File: config.mk
export PLATFORM = ihp-sg13g2
export DESIGN_NAME = mod3_check_scheduler
export DESIGN_NICKNAME = d
export VERILOG_FILES = /design/src/rtl/mod3_check_scheduler.sv
export SDC_FILE = /design/constraint.sdc
export NUM_CORES = 1
export LEC_CHECK = 0
export BUFFER_PORTS_ARGS = -buffer_cell sg13g2_buf_4
export CAP_MARGIN = 20
export CORE_ASPECT_RATIO = 0.9
export CORE_UTILIZATION = 55
export DETAILED_ROUTE_END_ITERATION = 8
export PLACE_DENSITY_LB_ADDON = 0.08
export SYNTH_ARGS = -nofsm -noshare
export SYNTH_HDL_FRONTEND = slang
export SYNTH_SLANG_ARGS = --single-unit
File: constraint.sdc
create_clock -name clk -period 2.55 [get_ports clk]
set_input_delay 0.51 -clock clk [delete_from_list [all_inputs] [get_ports clk]]
set_output_delay 0.51 -clock clk [all_outputs]
set_load 0.005 [all_outputs]
File: src/rtl/mod3_check_scheduler.sv
// Round-robin front end sharing one bit-serial mod-3 residue engine among NUM_REQ requesters.
// Words are shifted MSB-first through r <= (2r+b) mod 3 and returned with the requester id.
module mod3_check_scheduler #(
  parameter int NUM_REQ = 4,
  parameter int WIDTH   = 8,
  parameter int ID_W    = 2
) (
  input  logic                     clk,
  input  logic                     rst_n,
  input  logic [NUM_REQ-1:0]       req_valid,
  output logic [NUM_REQ-1:0]       req_ready,
  input  logic [NUM_REQ*WIDTH-1:0] req_data,
  input  logic                     abort,
  output logic                     rsp_valid,
  input  logic                     rsp_ready,
  output logic [ID_W-1:0]          rsp_id,
  output logic [1:0]               rsp_residue,
  output logic                     rsp_div3,
  output logic                     busy,
  output logic [15:0]              div_count
);

  localparam int CNT_W = (WIDTH > 1) ? $clog2(WIDTH) : 1;

  typedef enum logic [1:0] {IDLE, SHIFT, DONE} state_t;

  state_t            r_state;
  state_t            w_next;
  logic [ID_W-1:0]   r_last;
  logic [ID_W-1:0]   w_gnt;
  logic              w_any;
  logic              w_accept;
  logic              w_last_bit;
  logic              w_deliver;
  logic [WIDTH-1:0]  w_sel;
  logic [WIDTH-1:0]  r_shift;
  logic [1:0]        r_res;
  logic [1:0]        w_res_nxt;
  logic [CNT_W-1:0]  r_cnt;
  logic              r_rsp_valid;
  logic [ID_W-1:0]   r_rsp_id;
  logic [1:0]        r_rsp_res;
  logic              r_rsp_div3;
  logic [15:0]       r_div_count;

  function automatic logic [1:0] mod3_step(input logic [1:0] r, input logic b);
    case (r)
      2'd0:    mod3_step = b ? 2'd1 : 2'd0;
      2'd1:    mod3_step = b ? 2'd0 : 2'd2;
      default: mod3_step = b ? 2'd2 : 2'd1;
    endcase
  endfunction

  function automatic logic [15:0] sat_inc(input logic [15:0] v);
    sat_inc = (v == 16'hFFFF) ? v : v + 16'd1;
  endfunction

  // Rotating-priority search starting just after the last grant; the nearest hit wins.
  always_comb begin : p_grant
    logic [ID_W-1:0] w_idx;
    w_gnt = r_last;
    w_any = 1'b0;
    w_idx = '0;
    for (int k = NUM_REQ; k >= 1; k--) begin
      w_idx = ID_W'((int'(r_last) + k) % NUM_REQ);
      if (req_valid[w_idx]) begin
        w_gnt = w_idx;
        w_any = 1'b1;
      end
    end
  end

  always_comb begin
    w_sel = '0;
    for (int i = 0; i < NUM_REQ; i++) begin
      if (ID_W'(i) == w_gnt) w_sel = req_data[i*WIDTH +: WIDTH];
    end
  end

  assign w_accept   = (r_state == IDLE) && !abort && w_any;
  assign w_last_bit = (r_cnt == CNT_W'(WIDTH - 1));
  assign w_deliver  = (r_state == DONE) && !abort && rsp_ready;
  assign w_res_nxt  = mod3_step(r_res, r_shift[WIDTH-1]);

  always_ff @(posedge clk or negedge rst_n) begin
    if (!rst_n) r_state <= IDLE;
    else        r_state <= w_next;
  end

  always_comb begin
    w_next = r_state;
    unique case (r_state)
      IDLE:    if (w_accept) w_next = SHIFT;
      SHIFT: begin
        if (abort)           w_next = IDLE;
        else if (w_last_bit) w_next = DONE;
      end
      DONE:    if (abort || rsp_ready) w_next = IDLE;
      default: w_next = IDLE;
    endcase
  end

  // req_ready is gated by rst_n so nothing is offered while reset is held.
  always_comb begin
    req_ready = '0;
    busy      = (r_state != IDLE);
    if (rst_n && w_accept) req_ready[w_gnt] = 1'b1;
  end

  always_ff @(posedge clk or negedge rst_n) begin
    if (!rst_n) begin
      r_last      <= ID_W'(NUM_REQ - 1);
      r_cnt       <= '0;
      r_rsp_valid <= 1'b0;
      r_rsp_id    <= '0;
      r_rsp_res   <= 2'd0;
      r_rsp_div3  <= 1'b0;
      r_div_count <= 16'd0;
    end else begin
      if (w_accept) begin
        r_last   <= w_gnt;
        r_rsp_id <= w_gnt;
        r_cnt    <= '0;
      end
      if ((r_state == SHIFT) && !abort) begin
        r_cnt <= r_cnt + CNT_W'(1);
        if (w_last_bit) begin
          r_rsp_valid <= 1'b1;
          r_rsp_res   <= w_res_nxt;
          r_rsp_div3  <= (w_res_nxt == 2'd0);
        end
      end
      if ((r_state != IDLE) && abort) r_rsp_valid <= 1'b0;
      if (w_deliver) begin
        r_rsp_valid <= 1'b0;
        if (r_rsp_div3) r_div_count <= sat_inc(r_div_count);
      end
    end
  end

  always_ff @(posedge clk) begin
    if (w_accept) begin
      r_shift <= w_sel;
      r_res   <= 2'd0;
    end else if (r_state == SHIFT) begin
      r_shift <= r_shift << 1;
      r_res   <= w_res_nxt;
    end
  end

  assign rsp_valid   = r_rsp_valid;
  assign rsp_id      = r_rsp_id;
  assign rsp_residue = r_rsp_res;
  assign rsp_div3    = r_rsp_div3;
  assign div_count   = r_div_count;

endmodule

### After elaboration in Yosys (flattened, before gate mapping)

Index checks and enable logic that the tools add are counted.

| operators by class | value |
|---|---|
| add/subtract/negate cells | 6 |
| multiply operators | 0 |
| div/mod/pow operators | 0 |
| magnitude comparators | 6 |
| equality and inequality tests | 11 |
| shift-type cells | 0 |
| multiplexer cells | 40 |
| bitwise logic cells | 1 |
| reductions and logical operators | 23 |

Operators with widths:

| kind | count |
|---|---|
| $mux 8 | 6 |
| $mux 2 | 10 |
| $add 16x1->16 const B | 1 |
| $eq 16x16->1 const B | 1 |
| $lt 2x3->1 const B | 5 |
| $mux 1 | 14 |
| $bmux 1 s2 | 4 |
| $logic_and 1x1->1 | 8 |
| $logic_not 2->1 | 4 |
| $mux 3 | 2 |
| $pmux 2 s3 | 1 |
| $reduce_and 3->1 | 2 |
| $reduce_bool 2->1 | 3 |
| $reduce_bool 3->1 | 2 |
| $add 2x1->2 const B | 2 |
| $add 2x2->2 const B | 2 |
| $eq 2x1->1 const B | 2 |
| $eq 2x2->1 const A | 2 |
| $mux 4 | 1 |
| $pmux 2 s2 | 1 |
| $reduce_and 2->1 | 2 |
| $add 3x1->3 const B | 1 |
| $eq 3x3->1 const B | 1 |
| $ne 3x3->1 const B | 1 |
| 9 further kinds | 9 |

| storage, ports and cells | value |
|---|---|
| register bits | 39 |
| bits in latches | 0 |
| RAM bits | 0 |
| bits in read-only memories | 0 |
| input port bits | 40 |
| output and inout port bits | 27 |
| logic and storage cells | 97 |
| memories kept | 0 |

### Depth between registers and ports, before layout

Gate-level depths: netlist (run 1).

| depth | value |
|---|---|
| depth in word-level cells | 13 |
| gate-level depth with buffers | 7 |
| gate-level depth less buffers | 5 |

### Worst setup path after synthesis (run 1)

No wires, ideal clock.

| timing | value |
|---|---|
| path type | input-to-output |
| start | in req_valid[1] |
| end | out req_ready[2] |
| arrival time | 1.238 ns |
| required time | 2.040 ns |
| slack | 0.802 ns |
| stages on the path | 6 |
| path buffers | 2 |
| path through | and2_1 -> buf_2 -> buf_1 -> o21ai_1 -> and2_1 -> and4_1 |

| on the way | value |
|---|---|
| cells in the longest elaborated chain, start to end | 11 |
| elaborated cells on any way between the ends | 24 |
| those cells by class | 2 x order compare; 19 x mux; 3 x reduce/logical |

RTL lines:

| element | line | RTL |
|---|---|---|
| from (decl) | 10 | `input logic [NUM_REQ-1:0] req_valid,` |
| $bmux 1 s2 | 66 | `if (req_valid[w_idx]) begin` |
| $mux 1 (not written as such) | 66 |  |
| $mux 2 (4 in a row) | 66 |  |
| $lt 2x3->1 (not written as such) / $ge 2x1->1 (equally long branches) | 107 | `if (rst_n && w_accept) req_ready[w_gnt] = 1'b1;` |
| $logic_and 1x1->1 (not written as such) | 107 |  |
| $mux 1 (not written as such) | 107 |  |
| $demux 1 s2 | 107 |  |
| $mux 4 (*) | 107 |  |
| to (decl) | 11 | `output logic [NUM_REQ-1:0] req_ready,` |

Mark *: on every way between the ends. The rest lies on a longest branch, timed or not. The select of a mux whose other input is x is not followed.

### Worst setup path in the final report (run 1)

| timing | value |
|---|---|
| start | in req_valid[1] |
| end | out req_ready[3] |

Same word-level chain as after synthesis.

==> results of run 1 <==
through the flow:
stage,utilization [%],instances,area [µm²],hold slack [ns]
detailed placement,69.5,412,6010,0.295
global route,71.1,422,6140,0.336
global placement,69.5,412,6010,0.295
finish,71.1,422,6140,0.310
CTS,71.1,422,6140,0.309
floorplan,-,336,4980,0.282
cells in the mapped netlist (8+ instances only):
| cell type | instances | area, µm² |
|---|---|---|
| nor2_1 | 18 | 131 |
| buf_1 | 20 | 145 |
| o21ai_1 | 40 | 363 |
| nand3_1 | 11 | 99.8 |
| and2_1 | 20 | 181 |
| nor2b_1 | 19 | 172 |
| nand2_1 | 10 | 72.6 |
| nand4_1 | 51 | 555 |
| nand2b_1 | 8 | 72.6 |
| mux2_1 | 29 | 526 |
| dfrbpq_1 | 39 | 1910 |
| nor3_1 | 10 | 90.7 |
| a21oi_1 | 8 | 72.6 |
report_power, final:
part / total (W) / switching [W] / internal [W]
registers: 0.00105 / 0.0000604 / 0.000986
logic: 0.000777 / 0.000399 / 0.000378
clock network: 0.000263 / 0.000132 / 0.000130
total: 0.00209 / 0.000592 / 0.00149
routing by layer:
metal,share of wire (%),global-route usage [%],up-vias
Metal1,-,-,1398
Metal2,51,21.5,1183
Metal3,45,14.4,80
Metal4,3.5,0.137,0
Metal5,0,0,-
flip-flops by register name (all words and copies together) (netlist names):
| register | flops |
|---|---|
| r_state | 2 |
| r_last | 2 |
| rsp_valid | 1 |
| r_shift | 8 |
| div_count | 16 |
| rsp_residue | 2 |
| rsp_id | 2 |
| r_res | 2 |
| rsp_div3 | 1 |
| r_cnt | 3 |
worst register-to-register path, delay by kind of cell, from the launching register on:
kind	cells	stage delay, ns
mux	2	0.33
simple gates	2	0.39
compound gates	1	0.11
flops	1	0.23
buf+inv	1	0.27
final cells by class:
type | instances | area [µm²]
inverter | 6 | 34.5
sequential | 39 | 1910
timing repair buffer | 100 | 1200
multi-input combinational | 257 | 2780
tie | 10 | 72.6
clock buffer | 9 | 131
clock inverter | 1 | 5.44
fill | 429 | 2500
cell families after synthesis:
logic type / share of synthesized area [%]
AO/OA/AOI/OAI: 10.1
XOR/XNOR: 3.54
buffers and inverters: 4.39
flip-flops: 38.9
multiplexers: 11.1
other: 0.148
AND/OR/NAND/NOR: 31.8
worst paths after layout:
check,startpoint,endpoint,slack (ns)
max,req_valid[1],req_ready[3],0.63
min,div_count[3],div_count[3],0.31
max reg2reg,r_last[0],r_shift[7],1.10
min reg2reg,div_count[3],div_count[3],0.31
max in group asynchronous,rst_n,div_count[0],1.32
min in group asynchronous,rst_n,rsp_id[1],0.49
==> run_results.csv, run 1 <==
group,metric,value,unit
outcome,status,"finished, final reports clean",
floorplanning,nWellTaps,0,
drt,ant_nets,0,
synthesis,ys_seq_area_share,38.9,%
global_routing,grt_use_total,8.83,%
job,drv_cap,0,
floorplanning,chipHeight,125,µm
pwr,fin_total_pwr,0.00209,W
drt,wl_metal3,4.75,mm
synthesis,synth_cell_types,29,
drt,via_count,2661,
setup_path,cpPeakStageDelay,0.34,ns
timing,slew_violations,0,
setup_path,path_max_fanout,7,
setup_path,path_class,"input pin to output pin",
pwr,power.density,340,nW/µm²
clock_network,postCtsHoldBufs,0,
timing,period_minus_slack,1.92,ns
setup_path,worst-path-stages,6,
min_path,whs_path_depth,1,
setup_path,crit_required,2.04,ns
final_layout,layout_common_cells,"75 x buf_4, 51 x nand4_1, 40 x o21ai_1, 39 x dfrbpq_1, 34 x buf_1",
placement,gp_congestion,0.510,
setup_path,critPathArrivalTime,1.41,ns
clock_network,clk_latency,0.23,ns
floorplanning,num_rows,23,
floorplanning,start_util,56.9,%
setup_path,ff2ff_path_depth,6,
synthesis,synth_area,4920,µm²
drt,drt-metal2-wl,5.44,mm
timing,tns,0,ns
clock_network,cts_tree,"done",
setup_path,crit_family,"simple AND/OR/NAND/NOR gates",
placement,dp_worst_setup_slack,0.652,ns
synthesis,synth_ff_type,"dfrbpq_1",
floorplanning,die_x,135,µm
synthesis,syn_inst,327,
global_routing,antenna_found_initial,0,
clock_network,htreeDepth,3,
timing,worst_pin_slew,0.415,ns
drt,drt_iter0_drc,160,
final_layout,area_growth,24.9,%
drt,drc_errors,0,
setup_path,cp_slowest_cell,"nor3_1",
clock_network,postCtsSetupRepairBufs,0,
clock_network,cts_resized,0,
setup_path,path_cells,"buf_4, nor4_1, nor3_1, nand2_1, nor3_1, buf_4",
timing,max_freq,521,MHz
timing,rsz0062_at_grt,"no",
final_layout,layout-drive-gt1-share,19.0,%
clock_network,clkTransAtPathRegs,0.04,ns
clock_network,root_buffer,"buf_4",
synthesis,ys_ff_latch,39,
pwr,vdd_drop_max,3.83,mV
timing,drv_fanout,0,
floorplanning,io_pins,67,
clock_network,clkSinkCount,39,
final_layout,antenna_cells,0,
global_routing,grt_start_max_net_pins,9,
synthesis,postSynthAreaPerCell,15.0,µm²
timing,post-route-period-util,75.3,%
clock_network,numCtsBuffers,9,
timing,clock_skew,0.00763,ns
timing,slew-limit-headroom,83.4,%
synthesis,yosysWarnings,1,
placement,portBuffers,66,
global_routing,first_global_vias,2674,
clock_network,clockBufferDepth,2,
min_path,hold_path.class,"register to register",
setup_path,crit_path_start_kind,"input pin",
timing,finalSetupViolations,0,
floorplanning,dieArea,16800,µm²
timing,setup_ws,0.631,ns
drt,route.detailed.wl_per_inst,25.0,µm
drt,drt-pass1-iter-count,4,
floorplanning,core,8640,µm²
drt,wl_metal4,368,µm
timing,hold_viol,0,
pwr,power_leakage,195,nW
global_routing,grt_pass1_wl,16.9,mm
drt,wl,10.6,mm
setup_path,critical_path_buf_inv_count,2,
global_routing,overflow,0,
placement,hpwl,8.45,mm
setup_path,endpoint_kind,"output pin",
drt,viasPerCell,6.31,
final_layout,final_common_cell,"buf_4",
final_layout,finalNetCount,463,
(Power assumes the default switching activity.)
==> run 2: changes to the inputs <==
--- a/config.mk
+++ b/config.mk
@@ -8,7 +8,7 @@
 export BUFFER_PORTS_ARGS = -buffer_cell sg13g2_buf_4
 export CAP_MARGIN = 20
 export CORE_ASPECT_RATIO = 0.9
-export CORE_UTILIZATION = 55
+export CORE_UTILIZATION = 50
 export DETAILED_ROUTE_END_ITERATION = 8
 export PLACE_DENSITY_LB_ADDON = 0.08
 export SYNTH_ARGS = -nofsm -noshare
==> constraint.sdc (replaced) <==
create_clock -name clk -period 1.7 [get_ports clk]
set_input_delay 0.34 -clock clk [delete_from_list [all_inputs] [get_ports clk]]
set_output_delay 0.34 -clock clk [all_outputs]
set_load 0.005 [all_outputs]
==> run 2 against run 1 <==
Effect of this change: via count down 1.8%; design area grew 0.50%; combinational power is 49% higher; register-to-register slack got worse by 0.77 ns; clock-buffer cell count unchanged; core utilization is 5.8 points lower; first-iteration DRC count grew 14%; clock power rose by 49%.
==> run_results.csv, run 2 (synthesized netlist as in run 1, its figures left out) <==
group,metric,value,unit
final_layout,final_common_cell,"buf_4",
clock_network,postCtsHoldBufs,0,
drt,drc_errors,0,
pwr,power_leakage,238,nW
placement,gp_congestion,0.506,
setup_path,path_max_fanout,7,
setup_path,crit_required,1.36,ns
clock_network,cts_tree,"done",
setup_path,ff2ff_path_depth,5,
drt,drt-metal2-wl,5.49,mm
clock_network,clk_latency,0.23,ns
floorplanning,chipHeight,129,µm
floorplanning,core,9450,µm²
min_path,hold_path.class,"register to register",
global_routing,grt_pass1_wl,16.9,mm
min_path,whs_path_depth,2,
drt,drt_iter0_drc,182,
setup_path,endpoint_kind,"output pin",
placement,portBuffers,66,
global_routing,overflow,0,
drt,via_count,2612,
timing,max_freq,647,MHz
timing,tns,0,ns
timing,rsz0062_at_grt,"no",
outcome,status,"finished, final reports clean",
floorplanning,num_rows,24,
timing,hold_viol,0,
final_layout,layout-drive-gt1-share,19.3,%
final_layout,area_growth,25.5,%
setup_path,critPathArrivalTime,1.21,ns
clock_network,numCtsBuffers,9,
clock_network,clockBufferDepth,2,
global_routing,first_global_vias,2733,
floorplanning,nWellTaps,0,
clock_network,postCtsSetupRepairBufs,0,
clock_network,root_buffer,"buf_4",
clock_network,htreeDepth,3,
pwr,vdd_drop_max,5.37,mV
placement,hpwl,8.64,mm
drt,ant_nets,0,
job,drv_cap,0,
final_layout,finalNetCount,466,
drt,wl_metal3,4.98,mm
global_routing,grt_start_max_net_pins,9,
pwr,power.density,506,nW/µm²
timing,drv_fanout,0,
drt,wl_metal4,191,µm
drt,viasPerCell,6.15,
clock_network,clkSinkCount,39,
drt,drt-pass1-iter-count,4,
final_layout,fin_util,65.3,%
clock_network,clkTransAtPathRegs,0.04,ns
drt,wl,10.7,mm
timing,finalSetupViolations,0,
floorplanning,die_x,140,µm
floorplanning,io_pins,67,
floorplanning,dieArea,18000,µm²
final_layout,antenna_cells,0,
setup_path,crit_path_start_kind,"register",
drt,route.detailed.wl_per_inst,25.1,µm
floorplanning,start_util,52.0,%
timing,worst_pin_slew,0.365,ns
global_routing,antenna_found_initial,0,
timing,clock_skew,0.00483,ns
timing,slew-limit-headroom,85.4,%
setup_path,path_class,"register to output pin",
timing,post-route-period-util,91.0,%
final_layout,layout_common_cells,"75 x buf_4, 51 x nand4_1, 40 x o21ai_1, 39 x dfrbpq_1, 36 x buf_1",
final_layout,largest_register_ff_count,16,
global_routing,grt_use_total,8.34,%
timing,period_minus_slack,1.55,ns
timing,slew_violations,0,
run 2: cell count changes in the layout (fill, tap and decap cells not counted), sizes merged:
cell / before / now
buf: 109 / 112
run 2: worst max-delay path, cell delays in order (launching register included):
cell,delay (ns)
dfrbpq_1,0.25
buf_1,0.15
a21oi_1,0.06
nor3_2,0.18
and4_1,0.23
buf_4,0.11
run 2: worst paths after layout:
kind	startpoint	endpoint	slack (ns)
max reg2reg	div_count[0]	div_count[14]	0.33
min reg2reg	rsp_id[0]	rsp_id[0]	0.31
max in group asynchronous	rst_n	div_count[2]	0.88
min	rsp_id[0]	rsp_id[0]	0.31
min in group asynchronous	rst_n	div_count[15]	0.32
max	r_last[1]	req_ready[2]	0.15
run 2: routing by layer:
| metal | track usage, % | part of all wire [%] | up-vias |
|---|---|---|---|
| Metal5 | 0 | 0 | - |
| Metal4 | 0 | 1.8 | 0 |
| Metal3 | 14.1 | 47 | 54 |
| Metal2 | 20.1 | 52 | 1155 |
| Metal1 | - | - | 1403 |
run 2: metrics by stage:
| step | setup slack, ns | hold WS, ns | std cells | power [W] | area [µm²] |
|---|---|---|---|---|---|
| finish | 0.154 | 0.309 | 425 | 0.00312 | 6170 |
| global route | 0.0497 | 0.296 | 425 | 0.00331 | 6170 |
| CTS | 0.0684 | 0.308 | 425 | 0.00313 | 6170 |
| detailed placement | 0.189 | 0.298 | 415 | 0.00273 | 6030 |
| global placement | 0.222 | 0.291 | 415 | 0.00271 | 6030 |
| floorplan | 0.292 | 0.282 | 336 | 0.00239 | 4980 |
run 2: cell type report:
| class | instances | area [µm²] |
|---|---|---|
| clock buffers | 9 | 131 |
| multi-input cells | 257 | 2790 |
| inverters | 6 | 34.5 |
| fillers | 516 | 3280 |
| flip-flops and latches | 39 | 1910 |
| repair buffers | 103 | 1230 |
| tie cells | 10 | 72.6 |
| clock inverters | 1 | 5.44 |
run 2: repair_timing:
action	in CTS	in global routing
resized for setup	0	1
hold endpoints to repair	0	0
setup endpoints to repair	0	3
run 2: power by group:
group          switching, W  internal (W)  total, W
sequential        0.0000911       0.00148   0.00157
clock              0.000198      0.000195  0.000393
combinational      0.000586      0.000573   0.00116
==> run 3: changes to the inputs <==
==> constraint.sdc (replaced) <==
create_clock -name clk -period 1.3 [get_ports clk]
set_input_delay 0.26 -clock clk [delete_from_list [all_inputs] [get_ports clk]]
set_output_delay 0.26 -clock clk [all_outputs]
set_load 0.005 [all_outputs]
==> run 3 against run 2 <==
Effect of this change: the run now ends with setup timing unresolved; clock power increased by 33%; clock-buffer cell count unchanged; die area unchanged; largest power group unchanged; core utilization increased by 5.2 points; critical endpoint is now req_ready[1]; highest routed layer unchanged; clock skew increased by 0.0015 ns.
==> run_results.csv, run 3 (synthesized netlist as in run 1, its figures left out) <==
group,metric,value,unit
outcome,status,"finished, violations left",
outcome,violations,"setup timing",
job,drv_cap,0,
drt,drt-pass1-iter-count,4,
final_layout,final_common_cell,"buf_4",
drt,drc_errors,0,
setup_path,path_max_fanout,6,
pwr,swShare,28.4,%
drt,ant_nets,0,
timing,max_freq,740,MHz
clock_network,cts_tree,"done",
min_path,hold_path.class,"input pin to asynchronous set/reset pin",
pwr,fin_total_pwr,0.00435,W
floorplanning,dieArea,18000,µm²
placement,gp_congestion,0.495,
setup_path,path_cells,"nand2_2, buf_2, nand3_1, and2_2, buf_1, nor3_2, buf_4",
final_layout,finalNetCount,507,
floorplanning,die_x,140,µm
final_layout,seq_area,1920,µm²
timing,slew_violations,0,
timing,finalSetupViolations,4,
global_routing,grt_use_total,8.91,%
clock_network,clockBufferDepth,2,
floorplanning,num_rows,24,
final_layout,largest_register_ff_count,16,
setup_path,cp_slowest_cell,"dfrbpq_2",
floorplanning,io_pins,67,
global_routing,grt_pass1_wl,18.0,mm
setup_path,crit_required,1.04,ns
setup_path,path_class,"register to output pin",
pwr,clkPwrFrac,12.0,%
setup_path,cpPeakStageDelay,0.22,ns
timing,drv_fanout,0,
timing,rsz0062_at_grt,"yes",
setup_path,crit_family,"simple AND/OR/NAND/NOR gates",
setup_path,r2r_start,"r_last[0]",
timing,worst_pin_slew,0.256,ns
timing,slew-limit-headroom,89.8,%
setup_path,ff2ff_path_depth,9,
pwr,intPower,0.00311,W
final_layout,fin_area,6660,µm²
placement,hpwl,9.11,mm
drt,wl_metal4,270,µm
floorplanning,start_util,52.0,%
final_layout,multiInputGateArea,2820,µm²
drt,drt_iter0_drc,183,
placement,placed_area,6300,µm²
setup_path,critPathArrivalTime,1.09,ns
setup_path,endpoint_kind,"output pin",
clock_network,clkSinkCount,39,
timing,hold_ws,0.245,ns
global_routing,grt_start_max_net_pins,9,
clock_network,root_buffer,"buf_4",
drt,viasPerCell,6.05,
pwr,p_sw,0.00124,W
clock_network,numCtsBuffers,9,
setup_path,crit_start,"r_last[0]",
setup_path,r2r_end,"r_shift[6]",
timing,tns,-0.171,ns
timing,post-route-period-util,104,%
timing,period_minus_slack,1.35,ns
global_routing,antenna_found_initial,0,
setup_path,critical_path_buf_inv_count,3,
pwr,power.density,654,nW/µm²
placement,portBuffers,66,
final_layout,fin_util,70.5,%
final_layout,fill_cells,488,
pwr,pwr-share-comb,40.6,%
setup_path,worst-path-stages,7,
final_layout,layout-drive-gt1-share,25.8,%
timing,setup_ws,-0.0520,ns
floorplanning,chipHeight,129,µm
floorplanning,nWellTaps,0,
clock_network,clk_latency,0.24,ns
setup_path,crit_path_start_kind,"register",
drt,route.detailed.wl_per_inst,24.7,µm
timing,clock_skew,0.00636,ns
global_routing,first_global_vias,2923,
floorplanning,core,9450,µm²
clock_network,clkTransAtPathRegs,0.04,ns
pwr,power_leakage,214,nW
drt,wl_metal3,5.36,mm
setup_path,reg2reg_slack,0.06,ns
final_layout,area_growth,35.5,%
final_layout,antenna_cells,0,
setup_path,critPathCapture,"req_ready[1]",
pwr,vdd_drop_max,7.76,mV
drt,wl,11.5,mm
timing,hold_viol,0,
pwr,p_seq_share,47.5,%
clock_network,htreeDepth,3,
drt,drt-metal2-wl,5.88,mm
final_layout,layout_common_cells,"83 x buf_4, 51 x nand4_1, 49 x buf_1, 40 x o21ai_1, 36 x dfrbpq_1",
drt,via_count,2821,
global_routing,overflow,0,
-- run 3: changes by cell type in the layout (fill, tap and decap cells not counted), sizes merged --
cell and delta:
buf +41
-- run 3: worst min path at each step --
stage / startpoint / slack (ns) / endpoint
2_1_floorplan: div_count[3] / 0.28 / div_count[3]
3_3_place_gp: div_count[6] / 0.29 / div_count[6]
3_5_place_dp: rsp_residue[1] / 0.30 / rsp_residue[1]
4_1_cts: rst_n / 0.24 / rsp_id[1]
5_1_grt: rst_n / 0.22 / rsp_id[1]
6_report: rst_n / 0.24 / rsp_id[1]
-- run 3: power groups by stage --
stage	logic, W	clock network (W)	registers, W
6_report	0.00177	0.000521	0.00207
2_1_floorplan	0.00109	0	0.00203
5_1_grt	0.00194	0.000587	0.00209
4_1_cts	0.00164	0.000531	0.00207
3_3_place_gp	0.00155	0	0.00208
3_5_place_dp	0.00160	0	0.00208
-- run 3: repair_timing --
item | in CTS | in global routing
pin swaps | 6 | 11
setup endpoints to repair | 4 | 13
hold buffers | 0 | 0
setup buffers | 6 | 10
gates resized for setup | 7 | 17
-- run 3: area by class of cell --
cell class	instances	area share, %
Inverter	6	0.518
Tie cell	10	1.09
Clock inverter	1	0.0817
Clock buffer	9	1.96
Sequential cell	39	28.8
Multi-Input combinational cell	257	42.4
Timing Repair Buffer	144	25.2
-- run 3: routing by layer --
layer	global-route usage [%]	part of all wire (%)	vias up
Metal2	21.5	51	1278
Metal3	15.0	47	57
Metal1	-	-	1486
Metal4	0.0810	2.3	0
Metal5	0	0	-
-- run 3: per-stage QoR --
| step | worst slack (ns) | instances |
|---|---|---|
| floorplan | 0.0518 | 336 |
| global placement | -0.0554 | 440 |
| detailed placement | -0.105 | 440 |
| CTS | -0.0426 | 456 |
| global route | -0.142 | 466 |
| finish | -0.0520 | 466 |
